## src/rtl/t5_hart_sched.sv

```systemverilog
// rtl/t5_hart_sched.sv - round-robin hart scheduler for the barrel pipeline
//
// Tracks per-hart state (IDLE/RUN/WAIT/TRAP) and issues one RUN hart per
// enabled cycle in round-robin order after the last issued hart.
//
// Ports:
//   sclk, srst       clock (rising edge), asynchronous active-low reset
//   sena             pipeline enable: gates issue, pointer and trap countdown
//   hrun[3:0]        per-hart run mask
//   wreq/whart       memory stall request for a hart
//   wack/ahart       memory completion for a hart
//   xtrap/thart      trap / misalign redirect for a hart
//   dhart, dvld      registered issued hart ID and its valid
//   hstat[7:0]       per-hart state, hart h at [2h+1:2h]
//   hidle            registered: no hart outside IDLE
module t5_hart_sched #(
  parameter int NHART = 4,
  parameter int TDLY  = 3
) (
  input  logic       sclk,
  input  logic       srst,
  input  logic       sena,
  input  logic [3:0] hrun,
  input  logic       wreq,
  input  logic [1:0] whart,
  input  logic       wack,
  input  logic [1:0] ahart,
  input  logic       xtrap,
  input  logic [1:0] thart,
  output logic [1:0] dhart,
  output logic       dvld,
  output logic [7:0] hstat,
  output logic       hidle
);

  typedef enum logic [1:0] {
    IDLE = 2'b00,
    RUN  = 2'b01,
    WAIT = 2'b10,
    TRAP = 2'b11
  } hst_t;

  hst_t       st   [NHART];
  hst_t       nst  [NHART];
  logic [2:0] cnt  [NHART];
  logic [2:0] ncnt [NHART];
  logic [1:0] lptr;

  logic [3:0] hx, hw, ha;
  logic       all_idle;
  logic       pick_vld;
  logic [1:0] pick;
  logic [1:0] idx;

  // One-hot decode of the per-hart event strobes.
  assign hx = xtrap ? (4'b0001 << thart) : 4'b0000;
  assign hw = wreq  ? (4'b0001 << whart) : 4'b0000;
  assign ha = wack  ? (4'b0001 << ahart) : 4'b0000;

  // Next-state per hart. Priority xtrap > wreq > wack > hrun.
  always_comb begin
    all_idle = 1'b1;
    for (int h = 0; h < NHART; h++) begin
      nst[h]  = st[h];
      ncnt[h] = cnt[h];
      case (st[h])
        IDLE: if (hrun[h]) nst[h] = RUN;
        RUN: begin
          if (hx[h]) begin
            nst[h]  = TRAP;
            ncnt[h] = 3'(TDLY);
          end else if (hw[h]) begin
            nst[h] = WAIT;
          end else if (!hrun[h]) begin
            nst[h] = IDLE;
          end
        end
        WAIT: begin
          if (hx[h]) begin
            nst[h]  = TRAP;
            ncnt[h] = 3'(TDLY);
          end else if (ha[h]) begin
            nst[h] = hrun[h] ? RUN : IDLE;
          end
        end
        TRAP: begin
          if (hx[h]) begin
            ncnt[h] = 3'(TDLY);
          end else if (!hrun[h]) begin
            nst[h]  = IDLE;
            ncnt[h] = 3'd0;
          end else if (sena) begin
            // Count reaching zero on this decrement releases the hart.
            if (cnt[h] <= 3'd1) begin
              nst[h]  = RUN;
              ncnt[h] = 3'd0;
            end else begin
              ncnt[h] = cnt[h] - 3'd1;
            end
          end
        end
        default: nst[h] = IDLE;
      endcase
      if (nst[h] != IDLE) all_idle = 1'b0;
    end
  end

  // Round-robin pick from registered state. Scanning offsets high to low
  // lets the nearest hart after lptr win; offset 4 wraps back to lptr.
  always_comb begin
    pick_vld = 1'b0;
    pick     = lptr;
    idx      = lptr;
    for (int k = NHART; k >= 1; k--) begin
      idx = lptr + 2'(k);
      if (st[idx] == RUN) begin
        pick_vld = 1'b1;
        pick     = idx;
      end
    end
  end

  always_comb begin
    hstat = 8'h00;
    for (int h = 0; h < NHART; h++) hstat[2*h +: 2] = st[h];
  end

  always_ff @(posedge sclk or negedge srst) begin
    if (!srst) begin
      for (int h = 0; h < NHART; h++) begin
        st[h]  <= IDLE;
        cnt[h] <= 3'd0;
      end
      lptr  <= 2'd3;
      dhart <= 2'd0;
      dvld  <= 1'b0;
      hidle <= 1'b1;
    end else begin
      for (int h = 0; h < NHART; h++) begin
        st[h]  <= nst[h];
        cnt[h] <= ncnt[h];
      end
      hidle <= all_idle;
      if (sena) begin
        dvld <= pick_vld;
        if (pick_vld) begin
          dhart <= pick;
          lptr  <= pick;
        end
      end
    end
  end

endmodule

```

## config.mk

```make
export PLATFORM = ihp-sg13g2
export DESIGN_NAME = t5_hart_sched
export DESIGN_NICKNAME = d
export VERILOG_FILES = /design/src/rtl/t5_hart_sched.sv
export SDC_FILE = /design/constraint.sdc
export NUM_CORES = 1
export LEC_CHECK = 0
export BUFFER_PORTS_ARGS = -buffer_cell sg13g2_buf_2
export CORE_MARGIN = 25
export CORE_UTILIZATION = 61
export DETAILED_ROUTE_END_ITERATION = 7
export GPL_ROUTABILITY_DRIVEN = 0
export PLACE_DENSITY = 0.86
export RECOVER_POWER = 100
export SLEW_MARGIN = 30
export SYNTH_ARGS = -nofsm -noshare
export SYNTH_HDL_FRONTEND = slang
export SYNTH_SLANG_ARGS = --single-unit
export TNS_END_PERCENT = 5
```

## constraint.sdc

```tcl
create_clock -name sclk -period 2.4 [get_ports sclk]
set_input_delay 0.36 -clock sclk [delete_from_list [all_inputs] [get_ports sclk]]
set_output_delay 0.36 -clock sclk [all_outputs]
set_load 0.02 [all_outputs]
```

**Yosys cells after proc, flatten, opt, wreduce, memory -nomap -nowiden**

Cells that the tools add are included.

- Add/subtract/negate cells: 7
- $lt $le $gt $ge: 8
- Eq/ne operators: 24
- Shifts and indexed selects: 3
- Multiplexer cells: 98
- Bitwise logic cells: 4
- Reduce and logical (&&, ||, !) cells: 21

Operators by type and width:

| kind | number |
|---|---|
| $mux 2 | 51 |
| $mux 3 | 20 |
| $pmux 2 s4 | 4 |
| $pmux 3 s2 | 4 |
| $bmux 2 s2 | 4 |
| $eq 2x1->1 const B | 8 |
| $eq 2x2->1 const B | 8 |
| $ne 4x4->1 const B | 4 |
| $reduce_bool 2->1 | 8 |
| $ge 3x3->1 const B | 4 |
| $le 3x1->1 const B | 4 |
| $mux 1 | 12 |
| $mux 4 | 3 |
| $not 2->3 | 4 |
| $reduce_and 3->1 | 4 |
| $shl 1x2->4 const A | 3 |
| $sub 3x1->3 const B | 4 |
| $logic_not 2->1 | 4 |
| $ne 2x1->1 const B | 4 |
| $reduce_or 2->1 | 4 |
| $add 2x2->2 const B | 2 |
| $add 2x1->2 const B | 1 |
| $reduce_and 2->1 | 1 |

- Register bits after elaboration: 26
- Word-level logic and storage cells: 177

**Depth between registers and ports, before layout**

Gate-level depths: netlist of run 1.

- Depth in word-level cells: 11
- Depth in mapped cells: 7
- Gate-level depth less buffers: 6

**Least setup slack after synthesis of run 1**

Ideal clock, no wire load.

- Path kind: input to register
- Start: input port xtrap
- End: register cnt[10] (netlist name)
- Library setup time: 0.122 ns
- Arrival time: 0.938 ns
- Path slack: 1.340 ns
- Cell stages on the path: 6
- Path buffers: 0
- Cell sequence: nor2b_2 > nor2b_2 > o21ai_1 > o21ai_1 > and2_1 > o21ai_1

- Longest elaborated chain between the ends: 3
- Elaborated cells on any way between the ends: 6

Ends and longest elaborated chain:

| item | line | RTL |
|---|---|---|
| start, declared | 28 | `input logic xtrap,` |
| $mux 4 (*) | 56 | `assign hx = xtrap ? (4'b0001 << thart) : 4'b0000;` |
| $ne 4x4->1 (no source line), or another cell as far along | n/a |  |
| $reduce_and 3->1 (no source line) / $pmux 3 s2 (equally long branches) | n/a |  |
| end signal, assigned by index | 141 | `cnt[h] <= ncnt[h];` |
| end, declared | 45 | `logic [2:0] cnt [NHART];` |

Every way passes the cells marked *; elsewhere a longest branch is shown, timed or not.
A chain may end at the register's enable or synchronous reset.

**Final worst setup path of run 1**

- Start: register st, in the netlist hstat[2]
- End: register lptr[1]

- Longest elaborated chain between the ends: 9
- Elaborated cells on any way between the ends: 24

Ends and longest elaborated chain:

| item | line | RTL |
|---|---|---|
| start, declared | 43 | `hst_t st [NHART];` |
| start signal, assigned by index | 140 | `st[h] <= nst[h];` |
| $bmux 2 s2 | 116 | `if (st[idx] == RUN) begin` |
| $mux 2 (implied by the code) (2 in series) | 116 |  |
| $eq 2x1->1 | 116 |  |
| $mux 1 (4 in series) | 116 |  |
| $reduce_and 2->1 (no source line) | n/a |  |
| end signal, assigned | 148 | `lptr <= pick;` |
| end, declared | 47 | `logic [1:0] lptr;` |

Several ways; a longest one is shown, not always the timed one. The select of a mux whose other input is x is not followed.

==> results_tabular.tex, run 1 <==
\begin{tabular}{lr}
\hline
Metric & Value \\
\hline
\multicolumn{2}{l}{\textbf{Status}} \\
\quad Status & complete, no violations \\
\multicolumn{2}{l}{\textbf{Logic synthesis}} \\
\quad Cell taking the most area after synthesis & dfrbpq\_1 \\
\quad Area share of the leading cell type in the synthesized netlist & 42.50\% \\
\quad Netlist area before placement & around 3000 um\^{}2 \\
\quad Yosys reg bits & 26 \\
\quad Synth Area per Inst & between 10 and 15 um\^{}2 \\
\quad Proportion of synthesized chip area in sequential cells & 42.50\% \\
\quad Cell types occupying the most area after synthesis & dfrbpq\_1 42\%, o21ai\_1 11\%, nand2\_1 6.1\% \\
\quad Cells after synthesis & approximately 220 \\
\quad Distinct cell type count of the synthesized netlist & 27 \\
\quad Total nets after synthesis & between 200 and 250 \\
\quad Syn. warnings & 1 \\
\multicolumn{2}{l}{\textbf{Critical path}} \\
\quad Crit path required time & 2480 ps \\
\quad Crit path launch & hstat[2] \\
\quad CP cell instances & nor2b\_1 > nand2\_1 > nand3\_1 > o21ai\_1 > nor4\_1 > a21o\_1 \\
\quad Worst Reg2Reg Path Length in Cells & 6 \\
\quad Critical Path Sink Type & register \\
\quad R2R Setup Slk & around 1200 ps \\
\quad Startpoint kind of the worst setup timing path & register \\
\quad Worst reg2reg startpoint & hstat[2] \\
\quad Endpoint of the worst register-to-register path & lptr[1] \\
\quad Critical path class & register to register \\
\quad Library cell contributing the largest single delay on the critical path & nor2b\_1 \\
\quad Critical Path AT & between 1000 and 1500 ps \\
\quad CP Capture Point & lptr[1] \\
\quad Worst path max stage delay & 270 ps \\
\quad Critical path peak fanout & 7 \\
\multicolumn{2}{l}{\textbf{Clock network}} \\
\quad Post-CTS repair timing setup buffer count & 0 \\
\quad Worst-skew pair later-pin latency & around 200 ps \\
\quad Clock tree sinks & 26 \\
\quad Number of buffers added to fix hold violations after cts & 0 \\
\quad CTS tree & done \\
\quad Count of instances resized after the clock tree is built & 0 \\
\quad Clk slew on worst S/H paths & around 50 ps \\
\quad Buffer levels on the longest clock path & 2 \\
\quad Cell at the root of the clock tree & buf\_4 \\
\quad CTS Buf Count & 5 \\
\quad H-tree Lvls & 2 \\
\multicolumn{2}{l}{\textbf{Timing}} \\
\quad Part of the cycle the worst path needs & 47.96\% \\
\quad Setup TNS & 0 ps \\
\quad Max-slew headroom at the worst pin & between 90 and 100\% \\
\quad Final worst hold slack & around 280 ps \\
\quad Count of final setup violators & 0 \\
\quad Transition time at the pin with the least slew margin & approximately 240 ps \\
\quad Highest achievable clock rate & 868.8 MHz \\
\quad Max-fanout violation count & 0 \\
\quad Number of pins exceeding their max-slew limit in the final report & 0 \\
\quad Number of endpoints with negative hold slack in the final report & 0 \\
\quad Setup repair after global routing missed its margin & false \\
\quad Final Critical Period & about 1200 ps \\
\quad Post-Route Skew & about 5.8 ps \\
\multicolumn{2}{l}{\textbf{Drt}} \\
\quad Metal3 routed wirelength & 2.371 mm \\
\quad First-iteration detailed-routing DRC count & roughly 130 \\
\quad Drc violations & 0 \\
\quad Antenna Violating Nets Remaining & 0 \\
\quad DRT Pass-1 Iters & 4 \\
\quad Post-detailed-route wirelength per cell & about 21 um \\
\quad Length of routed wiring on Metal2 & between 2 and 3 mm \\
\quad Vias after detailed routing & 1611 \\
\quad Total wirelength of the detailed-routed design & 5.425 mm \\
\quad Routed wl Metal4 & 213 um \\
\quad DR top layer & Metal5 \\
\quad Avg Vias per Cell & about 6.3 \\
\multicolumn{2}{l}{\textbf{Finish}} \\
\quad Number of nets at the end of the flow & 272 \\
\quad Count of antenna diodes in the layout & 0 \\
\quad Most common cell after layout, fill and taps aside & o21ai\_1 \\
\quad Proportion of layout cells with a drive suffix above 1 & a little under 8\% \\
\quad Commonest non-fill, non-tap cells in the layout & 37 x o21ai\_1, 26 x dfrbpq\_1, 25 x nand2\_1 \\
\quad Layout-stage area growth over the synthesis result & 9.746\% \\
\multicolumn{2}{l}{\textbf{Power and ir drop}} \\
\quad Leakage power & around 100 nW \\
\quad Clock share of power & between 10\% and 20\% \\
\quad Sequential group share of total power & between 50\% and 60\% \\
\quad Worst supply voltage drop on vdd & 0.003138 V \\
\quad Areal power density over the cells & around 480 nW/um\^{}2 \\
\quad Combinational cell fraction of total power & between 30\% and 40\% \\
\quad Pint & about 1.1 mW \\
\quad Total net switching power & around 500 uW \\
\quad Net switching fraction of the power & a little under a third \\
\multicolumn{2}{l}{\textbf{Worst hold path}} \\
\quad Worst hold path type & register to register \\
\quad Origin of the worst min-delay path & dhart[0] \\
\multicolumn{2}{l}{\textbf{Global route}} \\
\quad Largest net degree at the start of global routing & 9 \\
\quad Number of antenna violations at the first check in global routing & 0 \\
\quad All-layer global routing usage & approximately 5.6\% \\
\quad Global-route wire length before repair & 9.064 mm \\
\quad Via count of the first global-routing pass & approximately 1600 \\
\quad Global route overflow & 0 \\
\multicolumn{2}{l}{\textbf{Floorplan}} \\
\quad Placeable core region & 4736 um\^{}2 \\
\quad Cell Rows & 18 \\
\quad Floorplan die area & around 14000 um\^{}2 \\
\quad Width of the chip & $\sim$120 um \\
\quad Initial Utilization & about 63\% \\
\quad Die Ht & between 100 and 150 um \\
\quad Total number of tap cells & 0 \\
\quad I/O pin count & 28 \\
\multicolumn{2}{l}{\textbf{Run}} \\
\quad Maximum Capacitance Violations & 0 \\
\multicolumn{2}{l}{\textbf{Place}} \\
\quad Hpwl dp & around 4.4 mm \\
\quad Count of input and output buffers & 27 \\
\hline
\end{tabular}
cells by family after synthesis:
kind of cell	share of synthesized area, %
AOI/OAI and AO/OA	20.76
DFF	42.50
muxes	1.211
and+or+nand+nor	30.39
buffers and inverters	5.146
synth_stat cells:
master,instances
nor3_1,15
nand4_1,2
or3_1,1
and3_1,1
inv_1,20
and2_1,6
nor2b_2,2
nand2b_2,2
buf_4,1
a221oi_1,2
nand3b_1,2
nand2b_1,6
nor4_1,1
nor2b_1,6
dfrbpq_1,26
a21o_1,6
buf_1,1
a22oi_1,5
buf_8,1
nor2_1,16
or2_1,4
o21ai_1,37
mux2_1,2
nand2_1,25
a21oi_1,14
nor4_2,1
nand3_1,13
registers in the layout, indices dropped and copies added, names as in the netlist:
register / flops
cnt: 12
lptr: 2
dhart: 2
hstat: 8
hidle: 1
dvld: 1
critical path, delay by kind of cell, from the launching register on:
| kind | cells | cell delay [ps] |
|---|---|---|
| simple gates | 4 | 620 |
| flops | 1 | 240 |
| compound gates | 2 | 180 |
how the worst min path moves through the flow:
stage,endpoint,slack [ps],cells after the start
after floorplan,cnt[8],260,2
after global placement,cnt[5],270,2
after detailed placement,cnt[8],270,2
after CTS,cnt[8],290,2
after global routing,cnt[8],300,2
final,dhart[0],280,2
routing by layer:
| metal | up-vias | global-route usage [%] |
|---|---|---|
| Metal1 | 850 | - |
| Metal2 | 706 | 14.13 |
| Metal3 | 53 | 8.958 |
| Metal4 | 2 | 0 |
| Metal5 | - | 0 |
metrics by stage:
stage / instances / setup slack (ps) / utilization (%) / instance area, um^2 / power [mW]
finish: 256 / 1249 / 69.46 / 3290 / 1.590
global route: 256 / 1160 / 69.46 / 3290 / 1.697
CTS: 256 / 1309 / 70.34 / 3331 / 1.614
detailed placement: 249 / 1096 / 68.58 / 3248 / 1.444
global placement: 249 / 1125 / 68.58 / 3248 / 1.431
floorplan: 218 / 1340 / - / 2997 / 1.280
power groups by stage:
stage / Sequential [mW] / Clock, mW / Combinational, mW
2_1_floorplan: 0.916 / 0 / 0.364
3_3_place_gp: 0.897 / 0 / 0.534
3_5_place_dp: 0.900 / 0 / 0.543
4_1_cts: 0.893 / 0.175 / 0.546
5_1_grt: 0.913 / 0.190 / 0.593
6_report: 0.892 / 0.170 / 0.527
cell type report:
cell class                      count  area, um^2
Multi-Input combinational cell    169        1555
Fill cell                         263        1446
Sequential cell                    26        1274
Timing Repair Buffer               34       268.5
Inverter                           20       108.9
Clock buffer                        5       72.58
Clock inverter                      2       10.89
Note: power is estimated with default switching activity, not from simulation.
==> run 2, diff against run 1 <==
CORE_UTILIZATION = 52   (was 61)
PLACE_DENSITY = 0.78   (was 0.86)
clock period = 1 ns   (was 2.4 ns; I/O delays follow)
==> results_tabular.tex, run 2 (synthesized netlist as in run 1, its figures left out) <==
\begin{tabular}{lr}
\hline
Metric & Value \\
\hline
\multicolumn{2}{l}{\textbf{Status}} \\
\quad Status & complete, no violations (unchanged) \\
\multicolumn{2}{l}{\textbf{Run}} \\
\quad Maximum Capacitance Violations & 0 (unchanged) \\
\multicolumn{2}{l}{\textbf{Finish}} \\
\quad Share of the core filled with cells & 66.41\% (was 69.46\%) \\
\quad Proportion of layout cells with a drive suffix above 1 & 17.13\% (was 7.813\%) \\
\quad Commonest non-fill, non-tap cells in the layout & 37 x o21ai\_1, 35 x buf\_1, 28 x buf\_2 (was 37 x o21ai\_1, 26 x dfrbpq\_1, 25 x nand2\_1) \\
\quad Top reg by flops & cnt (unchanged) \\
\quad Layout-stage area growth over the synthesis result & 19.92\% (was 9.746\%) \\
\quad Count of antenna diodes in the layout & 0 (unchanged) \\
\quad Filler-free cell count of the finished design & 286 (was 256) \\
\quad Flip-flop count of the largest register after layout & 12 (unchanged) \\
\quad Number of nets at the end of the flow & 302 (was 272) \\
\quad Most common cell after layout, fill and taps aside & o21ai\_1 (unchanged) \\
\multicolumn{2}{l}{\textbf{Clock network}} \\
\quad Cell at the root of the clock tree & buf\_4 (unchanged) \\
\quad Clock tree sinks & 26 (unchanged) \\
\quad CTS Buf Count & 5 (unchanged) \\
\quad Clk slew on worst S/H paths & 50 ps (about the same) \\
\quad Number of buffers added to fix hold violations after cts & 0 (unchanged) \\
\quad H-tree Lvls & 2 (unchanged) \\
\quad CTS tree & done (unchanged) \\
\quad Worst-skew pair later-pin latency & 190 ps (was 200 ps) \\
\quad Buffer levels on the longest clock path & 2 (unchanged) \\
\multicolumn{2}{l}{\textbf{Critical path}} \\
\quad Crit path required time & 1080 ps (was 2480 ps) \\
\quad Critical path class & register to register (unchanged) \\
\quad Startpoint kind of the worst setup timing path & register (unchanged) \\
\quad Critical Path Sink Type & register (unchanged) \\
\quad Critical path peak fanout & 3 (was 7) \\
\quad R2R Setup Slk & 40 ps (was 1250 ps) \\
\quad Critical Path AT & 1040 ps (was 1230 ps) \\
\multicolumn{2}{l}{\textbf{Global route}} \\
\quad Fraction of Metal4 tracks used by global routing & 0\% (unchanged) \\
\quad Most crowded layer after global routing & Metal2 (unchanged) \\
\quad Global route overflow & 0 (unchanged) \\
\quad Metal3 routing resource usage after global routing & 8.814\% (was 8.958\%) \\
\quad Largest net degree at the start of global routing & 9 (unchanged) \\
\quad Via count of the first global-routing pass & 1633 (was 1570) \\
\quad Global-route wire length before repair & 9.561 mm (was 9.064 mm) \\
\quad Number of antenna violations at the first check in global routing & 0 (unchanged) \\
\quad All-layer global routing usage & 5.238\% (was 5.623\%) \\
\quad Global-route Metal2 utilization & 12.54\% (was 14.13\%) \\
\multicolumn{2}{l}{\textbf{Drt}} \\
\quad Routed wl Metal4 & 155 um (was 213 um) \\
\quad Antenna Violating Nets Remaining & 0 (unchanged) \\
\quad Total wirelength of the detailed-routed design & 6.140 mm (was 5.425 mm) \\
\quad Vias after detailed routing & 1718 (was 1611) \\
\quad First-iteration detailed-routing DRC count & 91 (was 127) \\
\quad DRT Pass-1 Iters & 4 (unchanged) \\
\quad Post-detailed-route wirelength per cell & 21.47 um (was 21.19 um) \\
\quad Drc violations & 0 (unchanged) \\
\quad Length of routed wiring on Metal2 & 3.140 mm (was 2.834 mm) \\
\quad Avg Vias per Cell & 6.007 (was 6.293) \\
\quad Metal3 routed wirelength & 2.844 mm (was 2.371 mm) \\
\multicolumn{2}{l}{\textbf{Timing}} \\
\quad Transition time at the pin with the least slew margin & 235.0 ps (was 238.7 ps) \\
\quad Highest achievable clock rate & 1043 MHz (was 868.8 MHz) \\
\quad Setup repair after global routing missed its margin & true (was false) \\
\quad Number of pins exceeding their max-slew limit in the final report & 0 (unchanged) \\
\quad Final worst hold slack & 178.5 ps (was 282.5 ps) \\
\quad Max-slew headroom at the worst pin & 90.63\% (was 90.48\%) \\
\quad Post-Route Skew & 4.757 ps (was 5.823 ps) \\
\quad Min setup slack post-route & 41.00 ps (was 1249 ps) \\
\quad Max-fanout violation count & 0 (unchanged) \\
\quad Count of final setup violators & 0 (unchanged) \\
\quad Part of the cycle the worst path needs & 95.90\% (was 47.96\%) \\
\quad Number of endpoints with negative hold slack in the final report & 0 (unchanged) \\
\quad Setup TNS & 0 ps (unchanged) \\
\quad Final Critical Period & 959.0 ps (was 1151 ps) \\
\multicolumn{2}{l}{\textbf{Floorplan}} \\
\quad Total number of tap cells & 0 (unchanged) \\
\quad I/O pin count & 28 (unchanged) \\
\quad Cell Rows & 19 (was 18) \\
\quad Width of the chip & 125.9 um (was 120.1 um) \\
\quad Initial Utilization & 55.38\% (was 63.30\%) \\
\quad Die Ht & 125.9 um (was 120.1 um) \\
\quad Floorplan die area & 15860 um\^{}2 (was 14420 um\^{}2) \\
\quad Placeable core region & 5412 um\^{}2 (was 4736 um\^{}2) \\
\multicolumn{2}{l}{\textbf{Place}} \\
\quad Number of placed instances with taps included & 269 (was 249) \\
\quad Count of input and output buffers & 27 (unchanged) \\
\quad Hpwl dp & 4.775 mm (was 4.433 mm) \\
\quad Worst slack after detailed placement & -52.47 ps (was 1096 ps) \\
\multicolumn{2}{l}{\textbf{Power and ir drop}} \\
\quad Combinational cell fraction of total power & 37.3\% (was 33.2\%) \\
\quad Total net switching power & 1.287 mW (was 503.3 uW) \\
\quad Areal power density over the cells & 1128 nW/um\^{}2 (was 483.3 nW/um\^{}2) \\
\quad Net switching fraction of the power & 31.72\% (was 31.66\%) \\
\quad Pint & 2.769 mW (was 1.086 mW) \\
\quad Leakage power & 128.8 nW (was 101.6 nW) \\
\quad Clock share of power & 10.2\% (was 10.7\%) \\
\quad Worst supply voltage drop on vdd & 0.01132 V (was 0.003138 V) \\
\quad Sequential group share of total power & 52.4\% (was 56.1\%) \\
\multicolumn{2}{l}{\textbf{Worst hold path}} \\
\quad Worst hold path type & primary input to register (was register to register) \\
\hline
\end{tabular}
[run 2: stage by stage]
stage	area (um^2)	total power, mW
floorplan	2997	3.072
global placement	3409	3.549
detailed placement	3409	3.574
CTS	3500	3.994
global route	3594	4.321
finish	3594	4.056
[run 2: repair_timing]
item                       4_1_cts  5_1_grt
resized for setup                0       14
setup endpoints to repair        1       12
pin swaps                        0        8
setup buffers                    1        9
[run 2: per-layer routing]
layer	vias to the layer above	share of wire (%)
Metal1	910	-
Metal4	0	2.5
Metal3	34	46
Metal2	774	51
Metal5	-	0
[run 2: power by group through the flow]
stage | sequential (mW) | clock, mW | combinational [mW]
floorplan | 2.20 | 0 | 0.873
global placement | 2.12 | 0 | 1.42
detailed placement | 2.13 | 0 | 1.44
CTS | 2.12 | 0.425 | 1.45
global route | 2.17 | 0.470 | 1.69
finish | 2.13 | 0.416 | 1.51
[run 2: area by class of cell]
type,instances,area [um^2]
Clock buffer,5,72.58
Fill cell,304,1818
Inverter,20,108.9
Multi-Input combinational cell,169,1600
Clock inverter,2,10.89
Timing Repair Buffer,64,522.5
Sequential cell,26,1279
[run 2: worst paths after layout]
kind                           from  endpoint  depth (start not counted)
max                        hstat[4]   lptr[1]                          6
min                         hrun[1]  hstat[2]                          3
max reg2reg                hstat[4]   lptr[1]                          6
min reg2reg                dhart[0]  dhart[0]                          2
max in group asynchronous      srst  hstat[7]                          2
min in group asynchronous      srst  hstat[1]                          1
[run 2: worst max-delay path, stage by stage, from the launching register on]
cell      delay (ps)
dfrbpq_1         200
nor2b_1          200
nand3_1          120
o21ai_1           60
and2_1           110
nor4_2            50
a21o_1           110
==> run 3, diff against run 2 <==
CTS_BUF_LIST = sg13g2_buf_16   (was default)
==> results_tabular.tex, run 3 (synthesized netlist as in run 1, its figures left out) <==
\begin{tabular}{lr}
\hline
Metric & Value \\
\hline
\multicolumn{2}{l}{\textbf{Status}} \\
\quad Status & complete, no violations (unchanged) \\
\multicolumn{2}{l}{\textbf{Critical path}} \\
\quad Critical path peak fanout & 7 (was 3) \\
\quad Endpoint of the worst register-to-register path & cnt[11] (was lptr[1]) \\
\quad Critical Path Sink Type & register (unchanged) \\
\quad Crit path required time & 1010 ps (was 1080 ps) \\
\quad R2R Setup Slk & 50 ps (was 40 ps) \\
\quad Worst reg2reg startpoint & hstat[1] (was hstat[4]) \\
\quad Critical path class & register to register (unchanged) \\
\quad Worst Reg2Reg Path Length in Cells & 5 (was 6) \\
\quad Startpoint kind of the worst setup timing path & register (unchanged) \\
\quad Critical Path AT & 960 ps (was 1040 ps) \\
\multicolumn{2}{l}{\textbf{Power and ir drop}} \\
\quad Worst supply voltage drop on vdd & 0.01363 V (was 0.01132 V) \\
\quad Pwr Total & 4.721 mW (was 4.056 mW) \\
\quad Sequential group share of total power & 45.4\% (was 52.4\%) \\
\quad Leakage power & 125.8 nW (was 128.8 nW) \\
\quad Combinational cell fraction of total power & 32.4\% (was 37.3\%) \\
\quad Net switching fraction of the power & 29.35\% (was 31.72\%) \\
\quad Total net switching power & 1.386 mW (was 1.287 mW) \\
\quad Areal power density over the cells & 1259 nW/um\^{}2 (was 1128 nW/um\^{}2) \\
\quad Clock share of power & 22.2\% (was 10.2\%) \\
\quad Pint & 3.335 mW (was 2.769 mW) \\
\multicolumn{2}{l}{\textbf{Floorplan}} \\
\quad Floorplan die area & 15860 um\^{}2 (unchanged) \\
\quad Initial Utilization & 55.38\% (unchanged) \\
\quad Die Ht & 125.9 um (unchanged) \\
\quad Placeable core region & 5412 um\^{}2 (unchanged) \\
\quad Width of the chip & 125.9 um (unchanged) \\
\quad Total number of tap cells & 0 (unchanged) \\
\quad Cell Rows & 19 (unchanged) \\
\quad I/O pin count & 28 (unchanged) \\
\multicolumn{2}{l}{\textbf{Global route}} \\
\quad Via count of the first global-routing pass & 1638 (was 1633) \\
\quad Global route overflow & 0 (unchanged) \\
\quad All-layer global routing usage & 5.372\% (was 5.238\%) \\
\quad Global-route wire length before repair & 9.640 mm (was 9.561 mm) \\
\quad Number of antenna violations at the first check in global routing & 0 (unchanged) \\
\quad Largest net degree at the start of global routing & 9 (unchanged) \\
\multicolumn{2}{l}{\textbf{Finish}} \\
\quad Flip-flop count of the largest register after layout & 12 (unchanged) \\
\quad Number of nets at the end of the flow & 301 (was 302) \\
\quad Share of the core filled with cells & 69.26\% (was 66.41\%) \\
\quad Most common cell after layout, fill and taps aside & o21ai\_1 (unchanged) \\
\quad Layout-stage area growth over the synthesis result & 25.06\% (was 19.92\%) \\
\quad Commonest non-fill, non-tap cells in the layout & 37 x o21ai\_1, 36 x buf\_1, 25 x buf\_2 (was 37 x o21ai\_1, 35 x buf\_1, 28 x buf\_2) \\
\quad Count of antenna diodes in the layout & 0 (unchanged) \\
\quad Proportion of layout cells with a drive suffix above 1 & 16.14\% (was 17.13\%) \\
\quad Total of fill cells in the finished design & 284 (was 304) \\
\quad Top reg by flops & cnt (unchanged) \\
\multicolumn{2}{l}{\textbf{Timing}} \\
\quad Count of final setup violators & 0 (unchanged) \\
\quad Final worst hold slack & 240.1 ps (was 178.5 ps) \\
\quad Max-fanout violation count & 0 (unchanged) \\
\quad Highest achievable clock rate & 1050 MHz (was 1043 MHz) \\
\quad Part of the cycle the worst path needs & 95.20\% (was 95.90\%) \\
\quad Number of endpoints with negative hold slack in the final report & 0 (unchanged) \\
\quad Setup repair after global routing missed its margin & true (unchanged) \\
\quad Post-Route Skew & 0.7063 ps (was 4.757 ps) \\
\quad Final Critical Period & 952.0 ps (was 959.0 ps) \\
\quad Number of pins exceeding their max-slew limit in the final report & 0 (unchanged) \\
\quad Max-slew headroom at the worst pin & 90.88\% (was 90.63\%) \\
\quad Transition time at the pin with the least slew margin & 228.6 ps (was 235.0 ps) \\
\multicolumn{2}{l}{\textbf{Clock network}} \\
\quad Clk slew on worst S/H paths & 20 ps (was 50 ps) \\
\quad Worst-skew pair later-pin latency & 140 ps (was 190 ps) \\
\quad CTS Buf Count & 5 (unchanged) \\
\quad Buffer levels on the longest clock path & 2 (unchanged) \\
\quad Number of buffers added to fix hold violations after cts & 0 (unchanged) \\
\quad Cell at the root of the clock tree & buf\_16 (was buf\_4) \\
\quad H-tree Lvls & 2 (unchanged) \\
\quad Clock tree sinks & 26 (unchanged) \\
\quad CTS tree & done (unchanged) \\
\multicolumn{2}{l}{\textbf{Drt}} \\
\quad DRT Pass-1 Iters & 4 (unchanged) \\
\quad Post-detailed-route wirelength per cell & 21.56 um (was 21.47 um) \\
\quad Drc violations & 0 (unchanged) \\
\quad Total wirelength of the detailed-routed design & 6.146 mm (was 6.140 mm) \\
\quad Avg Vias per Cell & 6.025 (was 6.007) \\
\quad Antenna Violating Nets Remaining & 0 (unchanged) \\
\quad First-iteration detailed-routing DRC count & 80 (was 91) \\
\quad Vias after detailed routing & 1717 (was 1718) \\
\multicolumn{2}{l}{\textbf{Worst hold path}} \\
\quad Endpoint of the worst hold path & hstat[2] (unchanged) \\
\quad Worst hold path type & primary input to register (unchanged) \\
\quad Origin of the worst min-delay path & hrun[1] (unchanged) \\
\quad Cell depth of the worst min-delay path & 3 (unchanged) \\
\multicolumn{2}{l}{\textbf{Run}} \\
\quad Maximum Capacitance Violations & 0 (unchanged) \\
\multicolumn{2}{l}{\textbf{Place}} \\
\quad Hpwl dp & 4.775 mm (unchanged) \\
\quad Count of input and output buffers & 27 (unchanged) \\
\hline
\end{tabular}
run 3: cell type report:
type / instances / area [um^2] / area share (%)
Clock buffer: 5 / 226.8 / 6.050
Clock inverter: 2 / 10.89 / 0.2904
Inverter: 20 / 108.9 / 2.904
Multi-Input combinational cell: 169 / 1597 / 42.59
Sequential cell: 26 / 1279 / 34.12
Timing Repair Buffer: 63 / 526.2 / 14.04
run 3: repair_timing:
| action | 4_1_cts | 5_1_grt |
|---|---|---|
| setup buffers | 1 | 8 |
| gates resized for setup | 0 | 15 |
| pin swaps | 0 | 6 |
| endpoints found under the setup margin | 1 | 10 |
run 3: worst max-delay path: stages (launching register included):
cell and delay [ps]:
dfrbpq_1 240, nand2b_1 110, buf_1 110, nand3_1 150, or2_1 140, a21oi_1 80
run 3: power by group through the flow:
| stage | Combinational (mW) | Sequential (mW) | Clock, mW |
|---|---|---|---|
| global route | 1.70 | 2.18 | 1.10 |
| detailed placement | 1.44 | 2.13 | 0 |
| CTS | 1.45 | 2.13 | 1.06 |
| global placement | 1.42 | 2.12 | 0 |
| floorplan | 0.873 | 2.20 | 0 |
| finish | 1.53 | 2.14 | 1.05 |
run 3: how the worst max path moves through the flow:
stage	startpoint	to	slack [ps]	cells past startpoint
2_1_floorplan	hstat[2]	lptr[1]	10	6
3_3_place_gp	whart[1]	hidle	6	6
3_5_place_dp	whart[1]	hidle	-50	6
4_1_cts	hstat[3]	hidle	10	6
5_1_grt	hstat[2]	hidle	-30	6
6_report	hstat[1]	cnt[11]	50	5
run 3: per-stage QoR:
step | cell area [um^2] | setup WS [ps] | instances | TNS [ps]
2_1_floorplan | 2997 | 11.28 | 218 | 0
3_3_place_gp | 3409 | 5.998 | 269 | 0
3_5_place_dp | 3409 | -52.47 | 269 | -70.60
4_1_cts | 3654 | 11.21 | 277 | 0
5_1_grt | 3749 | -25.05 | 285 | -73.36
6_report | 3749 | 47.96 | 285 | 0
run 3: per-layer routing:
metal	GRT usage, %	routed length (um)	vias up
Metal5	0	0	-
Metal4	0	119	0
Metal3	8.995	2874	37
Metal2	12.92	3151	769
Metal1	-	-	911
